## src/rtl/wb_dsp_master_arbiter.sv

```systemverilog
// wb_dsp_master_arbiter
// Round-robin Wishbone master front-end: NUM_REQ requesters share one
// registered single-transfer Wishbone master port, with retry handling and
// per-requester completion/error pulses.
//
// Optional feature macro: WB_DSP_ARB_TIMEOUT_EN
//   Defined   -> a BUS watchdog ends a transfer with error after TIMEOUT
//                BUS cycles without any slave response.
//   Undefined -> BUS waits indefinitely; TIMEOUT has no effect.
//
// Handshake: a requester raises req_start[i] for one cycle and then holds
// its address/selection/write/data stable until req_done[i] pulses; a second
// pulse while the request is still pending is absorbed. req_error[i] pulses
// together with req_done[i] when the transfer failed, and req_data_rd is
// valid with req_done[i] for reads (held until the next read ack). On the
// Wishbone side cyc and stb are always asserted together and the transfer
// fields stay stable while cyc/stb are high and through a retry gap.
module wb_dsp_master_arbiter #(
    parameter int NUM_REQ   = 4,
    parameter int aw        = 32,
    parameter int dw        = 32,
    parameter int MAX_RETRY = 3,
    parameter int TIMEOUT   = 255
) (
    input  logic                    wb_clk,
    input  logic                    wb_rst_n,
    // requester side
    input  logic [NUM_REQ-1:0]      req_start,
    input  logic [NUM_REQ*aw-1:0]   req_address,
    input  logic [NUM_REQ*4-1:0]    req_selection,
    input  logic [NUM_REQ-1:0]      req_write,
    input  logic [NUM_REQ*dw-1:0]   req_data_wr,
    output logic [NUM_REQ-1:0]      req_done,
    output logic [NUM_REQ-1:0]      req_error,
    output logic [dw-1:0]           req_data_rd,
    output logic [NUM_REQ-1:0]      grant,
    output logic                    active,
    // Wishbone master port
    output logic [aw-1:0]           wb_adr_o,
    output logic [dw-1:0]           wb_dat_o,
    output logic [3:0]              wb_sel_o,
    output logic                    wb_we_o,
    output logic                    wb_cyc_o,
    output logic                    wb_stb_o,
    output logic [2:0]              wb_cti_o,
    output logic [1:0]              wb_bte_o,
    input  logic [dw-1:0]           wb_dat_i,
    input  logic                    wb_ack_i,
    input  logic                    wb_err_i,
    input  logic                    wb_rty_i,
    // debug: current FSM state (0 IDLE, 1 BUS, 2 RETRY, 3 DONE)
    output logic [1:0]              o_dbg_state
);

    localparam int IW = $clog2(NUM_REQ);

    typedef enum logic [1:0] {
        ST_IDLE  = 2'd0,
        ST_BUS   = 2'd1,
        ST_RETRY = 2'd2,
        ST_DONE  = 2'd3
    } state_t;

    // registered state
    state_t             r_state;
    logic [NUM_REQ-1:0] r_pending;
    logic [NUM_REQ-1:0] r_grant;
    logic [IW-1:0]      r_gidx;
    logic [IW-1:0]      r_ptr;
    logic [3:0]         r_retry_cnt;
    logic               r_cyc;
    logic [aw-1:0]      r_adr;
    logic [dw-1:0]      r_dat;
    logic [3:0]         r_sel;
    logic               r_we;
    logic [NUM_REQ-1:0] r_done;
    logic [NUM_REQ-1:0] r_error;
    logic [dw-1:0]      r_data_rd;

    // combinational helpers
    logic               w_any;
    logic [IW-1:0]      w_sel_idx;
    int                 w_cand;
    logic [NUM_REQ-1:0] w_sel_onehot;
    logic [NUM_REQ-1:0] w_clr;
    logic [aw-1:0]      w_sel_adr;
    logic [dw-1:0]      w_sel_dat;
    logic [3:0]         w_sel_sel;
    logic               w_sel_we;
    logic               w_finish;
    logic               w_fail;
    logic               w_retry;

`ifdef WB_DSP_ARB_TIMEOUT_EN
    localparam int WDW = $clog2(TIMEOUT + 1);
    logic [WDW-1:0]     r_wdog;
`else
    logic [31:0]        w_timeout_unused;
    assign w_timeout_unused = 32'(TIMEOUT);
`endif

    // Round-robin pick: first pending bit after the last-granted index, wrapping.
    always_comb begin
        w_any     = 1'b0;
        w_sel_idx = '0;
        w_cand    = 0;
        for (int k = 1; k <= NUM_REQ; k++) begin
            w_cand = int'(r_ptr) + k;
            if (w_cand >= NUM_REQ) begin
                w_cand = w_cand - NUM_REQ;
            end
            if (!w_any && r_pending[IW'(w_cand)]) begin
                w_any     = 1'b1;
                w_sel_idx = IW'(w_cand);
            end
        end
    end

    assign w_sel_onehot = {{(NUM_REQ-1){1'b0}}, 1'b1} << w_sel_idx;
    assign w_sel_adr    = req_address[w_sel_idx*aw +: aw];
    assign w_sel_dat    = req_data_wr[w_sel_idx*dw +: dw];
    assign w_sel_sel    = req_selection[w_sel_idx*4 +: 4];
    assign w_sel_we     = req_write[w_sel_idx];

    // BUS outcome for this edge: ack beats err beats rty beats watchdog.
    always_comb begin
        w_finish = 1'b0;
        w_fail   = 1'b0;
        w_retry  = 1'b0;
        if (r_state == ST_BUS) begin
            if (wb_ack_i) begin
                w_finish = 1'b1;
            end else if (wb_err_i) begin
                w_finish = 1'b1;
                w_fail   = 1'b1;
            end else if (wb_rty_i) begin
                if (r_retry_cnt < 4'(MAX_RETRY)) begin
                    w_retry = 1'b1;
                end else begin
                    w_finish = 1'b1;
                    w_fail   = 1'b1;
                end
            end
`ifdef WB_DSP_ARB_TIMEOUT_EN
            else if (r_wdog == WDW'(TIMEOUT - 1)) begin
                w_finish = 1'b1;
                w_fail   = 1'b1;
            end
`endif
        end
    end

`ifdef WB_DSP_ARB_TIMEOUT_EN
    // Watchdog: zero outside BUS, so every entry into BUS starts a fresh count.
    always_ff @(posedge wb_clk or negedge wb_rst_n) begin
        if (!wb_rst_n) begin
            r_wdog <= '0;
        end else if (r_state != ST_BUS) begin
            r_wdog <= '0;
        end else begin
            r_wdog <= r_wdog + 1'b1;
        end
    end
`endif

    // Pending bits: the granted bit clears in DONE, but a new start in that
    // same cycle is ORed in afterwards and therefore wins.
    assign w_clr = (r_state == ST_DONE) ? r_grant : '0;

    always_ff @(posedge wb_clk or negedge wb_rst_n) begin
        if (!wb_rst_n) begin
            r_pending <= '0;
        end else begin
            r_pending <= (r_pending & ~w_clr) | req_start;
        end
    end

    // Transfer FSM with registered bus fields, grant and completion pulses.
    always_ff @(posedge wb_clk or negedge wb_rst_n) begin
        if (!wb_rst_n) begin
            r_state     <= ST_IDLE;
            r_grant     <= '0;
            r_gidx      <= '0;
            r_ptr       <= IW'(NUM_REQ - 1);
            r_retry_cnt <= '0;
            r_cyc       <= 1'b0;
            r_adr       <= '0;
            r_dat       <= '0;
            r_sel       <= '0;
            r_we        <= 1'b0;
            r_done      <= '0;
            r_error     <= '0;
            r_data_rd   <= '0;
        end else begin
            r_done  <= '0;
            r_error <= '0;
            case (r_state)
                ST_IDLE: begin
                    if (w_any) begin
                        r_grant <= w_sel_onehot;
                        r_gidx  <= w_sel_idx;
                        r_adr   <= w_sel_adr;
                        r_dat   <= w_sel_dat;
                        r_sel   <= w_sel_sel;
                        r_we    <= w_sel_we;
                        r_cyc   <= 1'b1;
                        r_state <= ST_BUS;
                    end
                end
                ST_BUS: begin
                    if (w_finish) begin
                        // bus fields return to zero so the port idles at all-zero
                        r_cyc   <= 1'b0;
                        r_adr   <= '0;
                        r_dat   <= '0;
                        r_sel   <= '0;
                        r_we    <= 1'b0;
                        r_done  <= r_grant;
                        r_error <= w_fail ? r_grant : '0;
                        if (wb_ack_i && !r_we) begin
                            r_data_rd <= wb_dat_i;
                        end
                        r_state <= ST_DONE;
                    end else if (w_retry) begin
                        r_retry_cnt <= r_retry_cnt + 4'd1;
                        r_cyc       <= 1'b0;
                        r_state     <= ST_RETRY;
                    end
                end
                ST_RETRY: begin
                    // one-cycle gap with fields held, then re-issue
                    r_cyc   <= 1'b1;
                    r_state <= ST_BUS;
                end
                ST_DONE: begin
                    r_grant     <= '0;
                    r_ptr       <= r_gidx;
                    r_retry_cnt <= '0;
                    r_state     <= ST_IDLE;
                end
                default: begin
                    r_state <= ST_IDLE;
                end
            endcase
        end
    end

    assign req_done    = r_done;
    assign req_error   = r_error;
    assign req_data_rd = r_data_rd;
    assign grant       = r_grant;
    assign active      = (r_state != ST_IDLE);
    assign wb_adr_o    = r_adr;
    assign wb_dat_o    = r_dat;
    assign wb_sel_o    = r_sel;
    assign wb_we_o     = r_we;
    assign wb_cyc_o    = r_cyc;
    assign wb_stb_o    = r_cyc;
    assign wb_cti_o    = 3'b000;
    assign wb_bte_o    = 2'b00;
    assign o_dbg_state = r_state;

endmodule
```

## config.mk

```make
export PLATFORM = asap7
export DESIGN_NAME = wb_dsp_master_arbiter
export DESIGN_NICKNAME = d
export VERILOG_FILES = /design/src/rtl/wb_dsp_master_arbiter.sv
export SDC_FILE = /design/constraint.sdc
export NUM_CORES = 1
export LEC_CHECK = 0
export BUFFER_PORTS_ARGS = -buffer_cell BUFx2_ASAP7_75t_R
export CAP_MARGIN = 40
export CELL_PAD_IN_SITES_DETAIL_PLACEMENT = 1
export CELL_PAD_IN_SITES_GLOBAL_PLACEMENT = 2
export CORE_ASPECT_RATIO = 0.6
export CORE_UTILIZATION = 30
export CORNER = TC
export CTS_BUF_LIST = BUFx16f_ASAP7_75t_R
export CTS_CLUSTER_DIAMETER = 8
export CTS_CLUSTER_SIZE = 12
export DETAILED_ROUTE_END_ITERATION = 8
export GPL_ROUTABILITY_DRIVEN = 0
export HOLD_SLACK_MARGIN = 2.0
export PLACE_DENSITY = 0.95
export SKIP_LAST_GASP = 1
export SYNTH_ARGS = -nofsm -noshare
export SYNTH_HDL_FRONTEND = slang
export SYNTH_SLANG_ARGS = --single-unit
```

## constraint.sdc

```tcl
# times in ps, capacitances in fF
create_clock -name wb_clk -period 580 [get_ports wb_clk]
set_input_delay 58 -clock wb_clk [delete_from_list [all_inputs] [get_ports wb_clk]]
set_output_delay 58 -clock wb_clk [all_outputs]
set_load 3 [all_outputs]
```

== Word level (Yosys, flattened, before mapping) ==
Cells that the tools add are included.

* Bits in registers: 128
* Input port bits: 317
* Output and inout port bits: 123
* Word-level logic and storage cells: 137

* Add/subtract/negate cells: 9
* Order comparisons: 10
* Equality and inequality tests: 8
* Shift-type cells: 4
* Multiplexer cells: 68
* Bitwise logic cells: 3
* Reduce and logical (&&, ||, !) cells: 21

{| class="wikitable"
|+ Operator list
! kind !! count
|-
| $shiftx 128x8->32 || 2
|-
| $pmux 32 s2 || 2
|-
| $mux 32 || 3
|-
| $mux 4 || 11
|-
| $mux 1 || 30
|-
| $pmux 4 s2 || 3
|-
| $mux 2 || 11
|-
| $lt 2x4->1 const B || 4
|-
| $shiftx 16x5->4 || 1
|-
| $reduce_and 3->1 || 4
|-
| $bmux 1 s2 || 5
|-
| $ge 3x3->1 const B || 3
|-
| $ne 2x2->1 const B || 4
|-
| $pmux 2 s4 || 1
|-
| $reduce_bool 2->1 || 4
|-
| $sub 2x1->2 const B || 4
|-
| $add 2x2->3 const B || 2
|-
| $reduce_and 2->1 || 3
|-
| $add 2x3->4 const B || 1
|-
| $add 4x1->4 const B || 1
|-
| $and 4x4->4 || 1
|-
| $eq 2x2->1 const B || 2
|-
| $ge 4x3->1 const B || 1
|-
| $logic_and 1x1->1 || 4
|-
| other kinds (13) || 16
|}

== Longest topological paths before layout ==
* Depth in word-level cells: 20
* Gate-level depth with buffers: 9

== Worst setup path after synthesis ==
OpenSTA, ideal clock, no wires.

* Path kind: register to register
* From: register r_retry_cnt[0]
* To: register r_adr[26], in the netlist wb_adr_o[26]
* Library setup time: 8.5 ps
* Arrival time: 300.4 ps
* Path slack: 271.1 ps
* Cell stages (with the launch flop): 9
* Cell sequence: DFFASRHQNx1 -> OA211x2 -> OAI21x1 -> INVx1 -> AO221x1 -> BUFx3 -> BUFx2 -> AO222x2 -> AO21x1

* Cells in the longest elaborated chain, start to end: 8

{| class="wikitable"
|+ Ends and longest elaborated chain
! item !! line !! text
|-
| start: declaration || 70 || <nowiki>logic [3:0] r_retry_cnt;</nowiki>
|-
| start signal: assignment || 225 || <nowiki>r_retry_cnt <= r_retry_cnt + 4'd1;</nowiki>
|-
| $lt 4x2->1 || 137 || <nowiki>if (r_retry_cnt < 4'(MAX_RETRY)) begin</nowiki>
|-
| $mux 1 || 137 ||
|-
| $mux 1 || 136 || <nowiki>end else if (wb_rty_i) begin</nowiki>
|-
| $mux 1 || 133 || <nowiki>end else if (wb_err_i) begin</nowiki>
|-
| $mux 1 || 131 || <nowiki>if (wb_ack_i) begin</nowiki>
|-
| $mux 1 || 130 || <nowiki>if (r_state == ST_BUS) begin</nowiki>
|-
| $ne 2x2->1 (no source line) || n/a ||
|-
| $reduce_and 3->1 (no source line) || n/a ||
|-
| end signal: assignment || 202 || <nowiki>r_adr <= w_sel_adr;</nowiki>
|-
| end: declaration || 72 || <nowiki>logic [aw-1:0] r_adr;</nowiki>
|}

No other way between the ends.
A chain may end at the register's enable or synchronous reset.

== Worst setup path after layout ==
* From: register r_pending[3]
* To: register r_dat[13], in the netlist wb_dat_o[13]

* Cells in the longest elaborated chain, start to end: 16
* Elaborated cells on any way between the ends: 31
* Classes of those cells: eq/ne (1); shift (1); mux (22); reduce/logical (7)

{| class="wikitable"
|+ Ends and longest elaborated chain
! item !! line !! text
|-
| start: declaration || 66 || <nowiki>logic [NUM_REQ-1:0] r_pending;</nowiki>
|-
| start signal: assignment || 174 || <nowiki>r_pending <= (r_pending & ~w_clr) | req_start;</nowiki>
|-
| $bmux 1 s2 || 112 || <nowiki>if (!w_any && r_pending[IW'(w_cand)]) begin</nowiki>
|-
| $mux 1 (not written as such) (2 in a row) || 112 ||
|-
| $mux 1 || 112 ||
|-
| $logic_not 1->1 || 112 ||
|-
| $logic_and 1x1->1 || 112 ||
|-
| $mux 1 || 112 ||
|-
| $logic_not 1->1 || 112 ||
|-
| $logic_and 1x1->1 || 112 ||
|-
| $mux 1 || 112 ||
|-
| $logic_not 1->1 || 112 ||
|-
| $logic_and 1x1->1 || 112 ||
|-
| $mux 2 || 112 ||
|-
| $shiftx 128x8->32 || 121 || <nowiki>assign w_sel_dat = req_data_wr[w_sel_idx*dw +: dw];</nowiki>
|-
| $mux 32 || 199 || <nowiki>if (w_any) begin</nowiki>
|-
| $pmux 32 s2 || 197 || <nowiki>case (r_state)</nowiki>
|-
| end signal: assignment || 203 || <nowiki>r_dat <= w_sel_dat;</nowiki>
|-
| end: declaration || 73 || <nowiki>logic [dw-1:0] r_dat;</nowiki>
|}

Parallel ways exist; a longest one is shown, timed or not. The select of a mux whose other input is x is not followed.

==> flow_metrics.env <==
export IMPL_outcome="finished clean"
export IMPL_critical_path_endpoint_type="flop"
export IMPL_max_slew_headroom_pct=35.9
export IMPL_worst_hold_path_type="primary input to async pin"
export IMPL_via_count=9900
export IMPL_finClkSkew_ps=6.95
export IMPL_finalWirelength_mm=3.86
export IMPL_switchingPower_mw=0.670
export IMPL_cts_hold_buffers_added=0
export IMPL_maxSlewViolCount=0
export IMPL_power_share_switching_pct=40.0
export IMPL_internal_power_mw=1.00
export IMPL_netlist_cell_type_count=24
export IMPL_final_cell_area_sq_um=147
export IMPL_start_util_pct=30.7
export IMPL_p_leak_nw=110
export IMPL_synthAdderAreaFrac_pct=0
export IMPL_power_density_nw_per_um2=11400
export IMPL_multiInputGateArea_sq_um=44.0
export IMPL_drtPass1Iterations=4
export IMPL_critical_path_peak_fanout=44
export IMPL_final_core_util_pct=43.9
export IMPL_netlist_area_sq_um=103
export IMPL_synth_warning_count=1
export IMPL_layout_drive_gt1_share_pct=49.1
export IMPL_area_growth_syn_to_layout_pct=43.2
export IMPL_ff2ff_setup_slack_ps=160
export IMPL_final_min_period_over_clock_period_pct=72.3
export IMPL_final_cell_count_no_fill=1390
export IMPL_maximum_number_of_pins_on_one_net_before_global_route_repair=70
export IMPL_critPathLaunchType="flop"
export IMPL_final_hold_viol_count=0
export IMPL_worst_skew_pair_late_latency_ps=62
export IMPL_mostFrequentLayoutCells="BUFx2, AO21x1, DFFASRHQNx1, TIEHIx1, INVx1"
export IMPL_clock_fmax_ghz=2.38
export IMPL_setup_viol=0
export IMPL_worstSetupPathType="flop to flop"
export IMPL_placement_rows=52
export IMPL_chipHeight_um=16.3
export IMPL_first_global_vias=9658
export IMPL_port_buffers=434
export IMPL_numPlacedInstances=1357
export IMPL_cts_sinks=128
export IMPL_post_cts_resized_instances=0
export IMPL_synth_seq_area_share_pct=47.2
export IMPL_number_of_diodes_added_for_antenna_fixing=0
export IMPL_cts_tree="done"
export IMPL_clkTransAtPathRegs_ps=12
export IMPL_cts_root_buffer="BUFx16f"
export IMPL_timing_critical_path_required_ps=632
export IMPL_worst_pin_slew_ps=205
export IMPL_timing_critical_path_arrival_ps=471
export IMPL_dr_first_iter_drc_count=184
export IMPL_track_usage_pct=10.8
export IMPL_detail_route_antenna_nets=0
export IMPL_rsz0062_at_grt="no"
export IMPL_vias_per_cell=7.12
export IMPL_cts_made_buffers=17
export IMPL_drt_wirelength_per_cell_um=2.78
export IMPL_clk_path_buf_depth=2
export IMPL_cap_violations=0
export IMPL_syn_area_per_cell_sq_um=0.139
export IMPL_tns_ps=0
export IMPL_mostFrequentLayoutCell="BUFx2"
export IMPL_post_synthesis_simple_gate_area_fraction_pct=12.3
export IMPL_ff_latch_area_sq_um=48.5
export IMPL_synth_comb_area_leader="compound AO/OA/AOI/OAI gates"
export IMPL_postSynthCellCount=739
export IMPL_p_clk_share_pct=20.6
export IMPL_nNetsFinal=1590
export IMPL_regToRegStartpoint="r_pending[3]$_DFF_PN0_"
export IMPL_detail_route_drc_violations=0
export IMPL_finalCriticalPeriod_ps=420
export IMPL_floorplan_die_area_sq_um=423
export IMPL_xor_and_xnor_fraction_of_the_mapped_netlist_area_pct=0
export IMPL_pin_count=440
export IMPL_die_width_um=25.9
export IMPL_global_route_wire_length_before_repair_mm=5.55
export IMPL_power_sequential_fraction_pct=25.1
export IMPL_synth_compound_area_share_pct=30.4
export IMPL_cts_htree_levels=4
export IMPL_detailed_place_area_sq_um=140
export IMPL_peakVddDrop_mv=2.87
export IMPL_postSynthRegisterBits=128
export IMPL_whs_ps=5.03
export IMPL_number_of_inserted_filler_cells_in_the_final_layout=2245
export IMPL_grt_remaining_overflow=0
export IMPL_dp_hpwl_mm=3.01
export IMPL_post_cts_setup_buffer_count=0
export IMPL_timing_reg2reg_worst_path_depth=7
export IMPL_floorplan_core_area_sq_um=335
export IMPL_comb_power_share_pct=54.3
export IMPL_timing_rr_end="wb_dat_o[13]$_DFFE_PN0P_"
==> critical path, cell delays in order, from the launching register on <==
cell,delay [ps]
DFFASRHQNx1,96
AND3x1,47
AND2x2,32
NOR2x1,18
OA21x2,51
BUFx6f,48
AO222x2,60
AO21x1,23
==> final cells by class <==
class | instances | share of cell area [%]
clock inverter | 15 | 0.951
clock buffer | 17 | 3.70
sequential | 128 | 33.0
tie | 133 | 3.95
tap | 104 | 2.06
timing repair buffer | 446 | 22.8
multi-input combinational | 421 | 29.9
inverter | 126 | 3.74
==> power by group through the flow <==
stage | combinational (mW) | clock [mW] | sequential (mW)
after global routing | 0.950 | 0.358 | 0.426
after CTS | 0.907 | 0.348 | 0.421
after global placement | 0.887 | 0 | 0.422
after detailed placement | 0.904 | 0 | 0.424
final | 0.909 | 0.345 | 0.420
after floorplan | 0.708 | 0 | 0.406
==> state kept, by name, summed over array words and instances, names as in the netlist <==
register / count
grant: 4
o_dbg_state: 2
r_gidx: 2
r_pending: 4
r_ptr: 2
r_retry_cnt: 4
req_data_rd: 32
req_done: 4
req_error: 4
wb_adr_o: 32
wb_cyc_o: 1
wb_dat_o: 32
wb_sel_o: 4
wb_we_o: 1
==> Yosys cell counts <==
library cell,n,area (sq um)
OAI22x1,1,0.146
AND2x2,72,6.30
AO222x2,69,12.1
DFFASRHQNx1,128,48.5
AND3x1,5,0.437
AOI221x1,1,0.204
BUFx2,48,3.50
NOR2x1,50,4.37
NAND2x1,7,0.612
OA21x2,5,0.510
INVx1,126,5.51
BUFx4f,1,0.117
NOR3x1,1,0.160
OAI21x1,9,1.05
AOI21x1,8,0.933
TIELOx1,1,0.0437
TIEHIx1,1,0.0437
BUFx3,13,1.14
AO221x1,2,0.292
AO21x1,181,15.8
OA211x2,2,0.233
NAND3x1,1,0.160
OR2x2,4,0.350
OR3x1,3,0.262
==> cell families (layout without fill, tap and decap cells) <==
group / Yosys count / in the layout
flip-flops: 128 / 128
buffers and inverters: 188 / 604
AND/OR/NAND/NOR: 143 / 143
other: 2 / 133
AO/OA/AOI/OAI: 278 / 278
==> per-stage QoR <==
stage,setup WS (ps),total power [mW]
after floorplan,271,1.11
after global placement,185,1.31
after detailed placement,175,1.33
after CTS,170,1.68
after global routing,152,1.73
final,160,1.67
==> how the worst max path moves through the flow <==
stage	cells past startpoint	start	end
global route	7	r_pending[3]$_DFF_PN0_	wb_dat_o[4]$_DFFE_PN0P_
floorplan	8	r_retry_cnt[0]$_DFFE_PN0P_	wb_adr_o[26]$_DFFE_PN0P_
global placement	6	r_ptr[1]$_DFFE_PN1P_	wb_adr_o[12]$_DFFE_PN0P_
detailed placement	6	r_ptr[1]$_DFFE_PN1P_	wb_dat_o[29]$_DFFE_PN0P_
finish	7	r_pending[3]$_DFF_PN0_	wb_dat_o[13]$_DFFE_PN0P_
CTS	6	r_ptr[1]$_DFFE_PN1P_	wb_dat_o[29]$_DFFE_PN0P_
==> routing by layer <==
| metal | share of wire [%] | wire [um] | vias to the layer above | track usage [%] |
|---|---|---|---|---|
| M6 | 0 | 0 | 0 | 0 |
| M7 | 0 | 0 | - | 0 |
| M3 | 40 | 1530 | 936 | 18.2 |
| M4 | 17 | 640 | 294 | 6.42 |
| M1 | - | - | 3477 | - |
| M2 | 34 | 1320 | 5191 | 23.3 |
| M5 | 9.5 | 367 | 2 | 5.66 |
No activity file was read; power rests on OpenSTA's default activity.
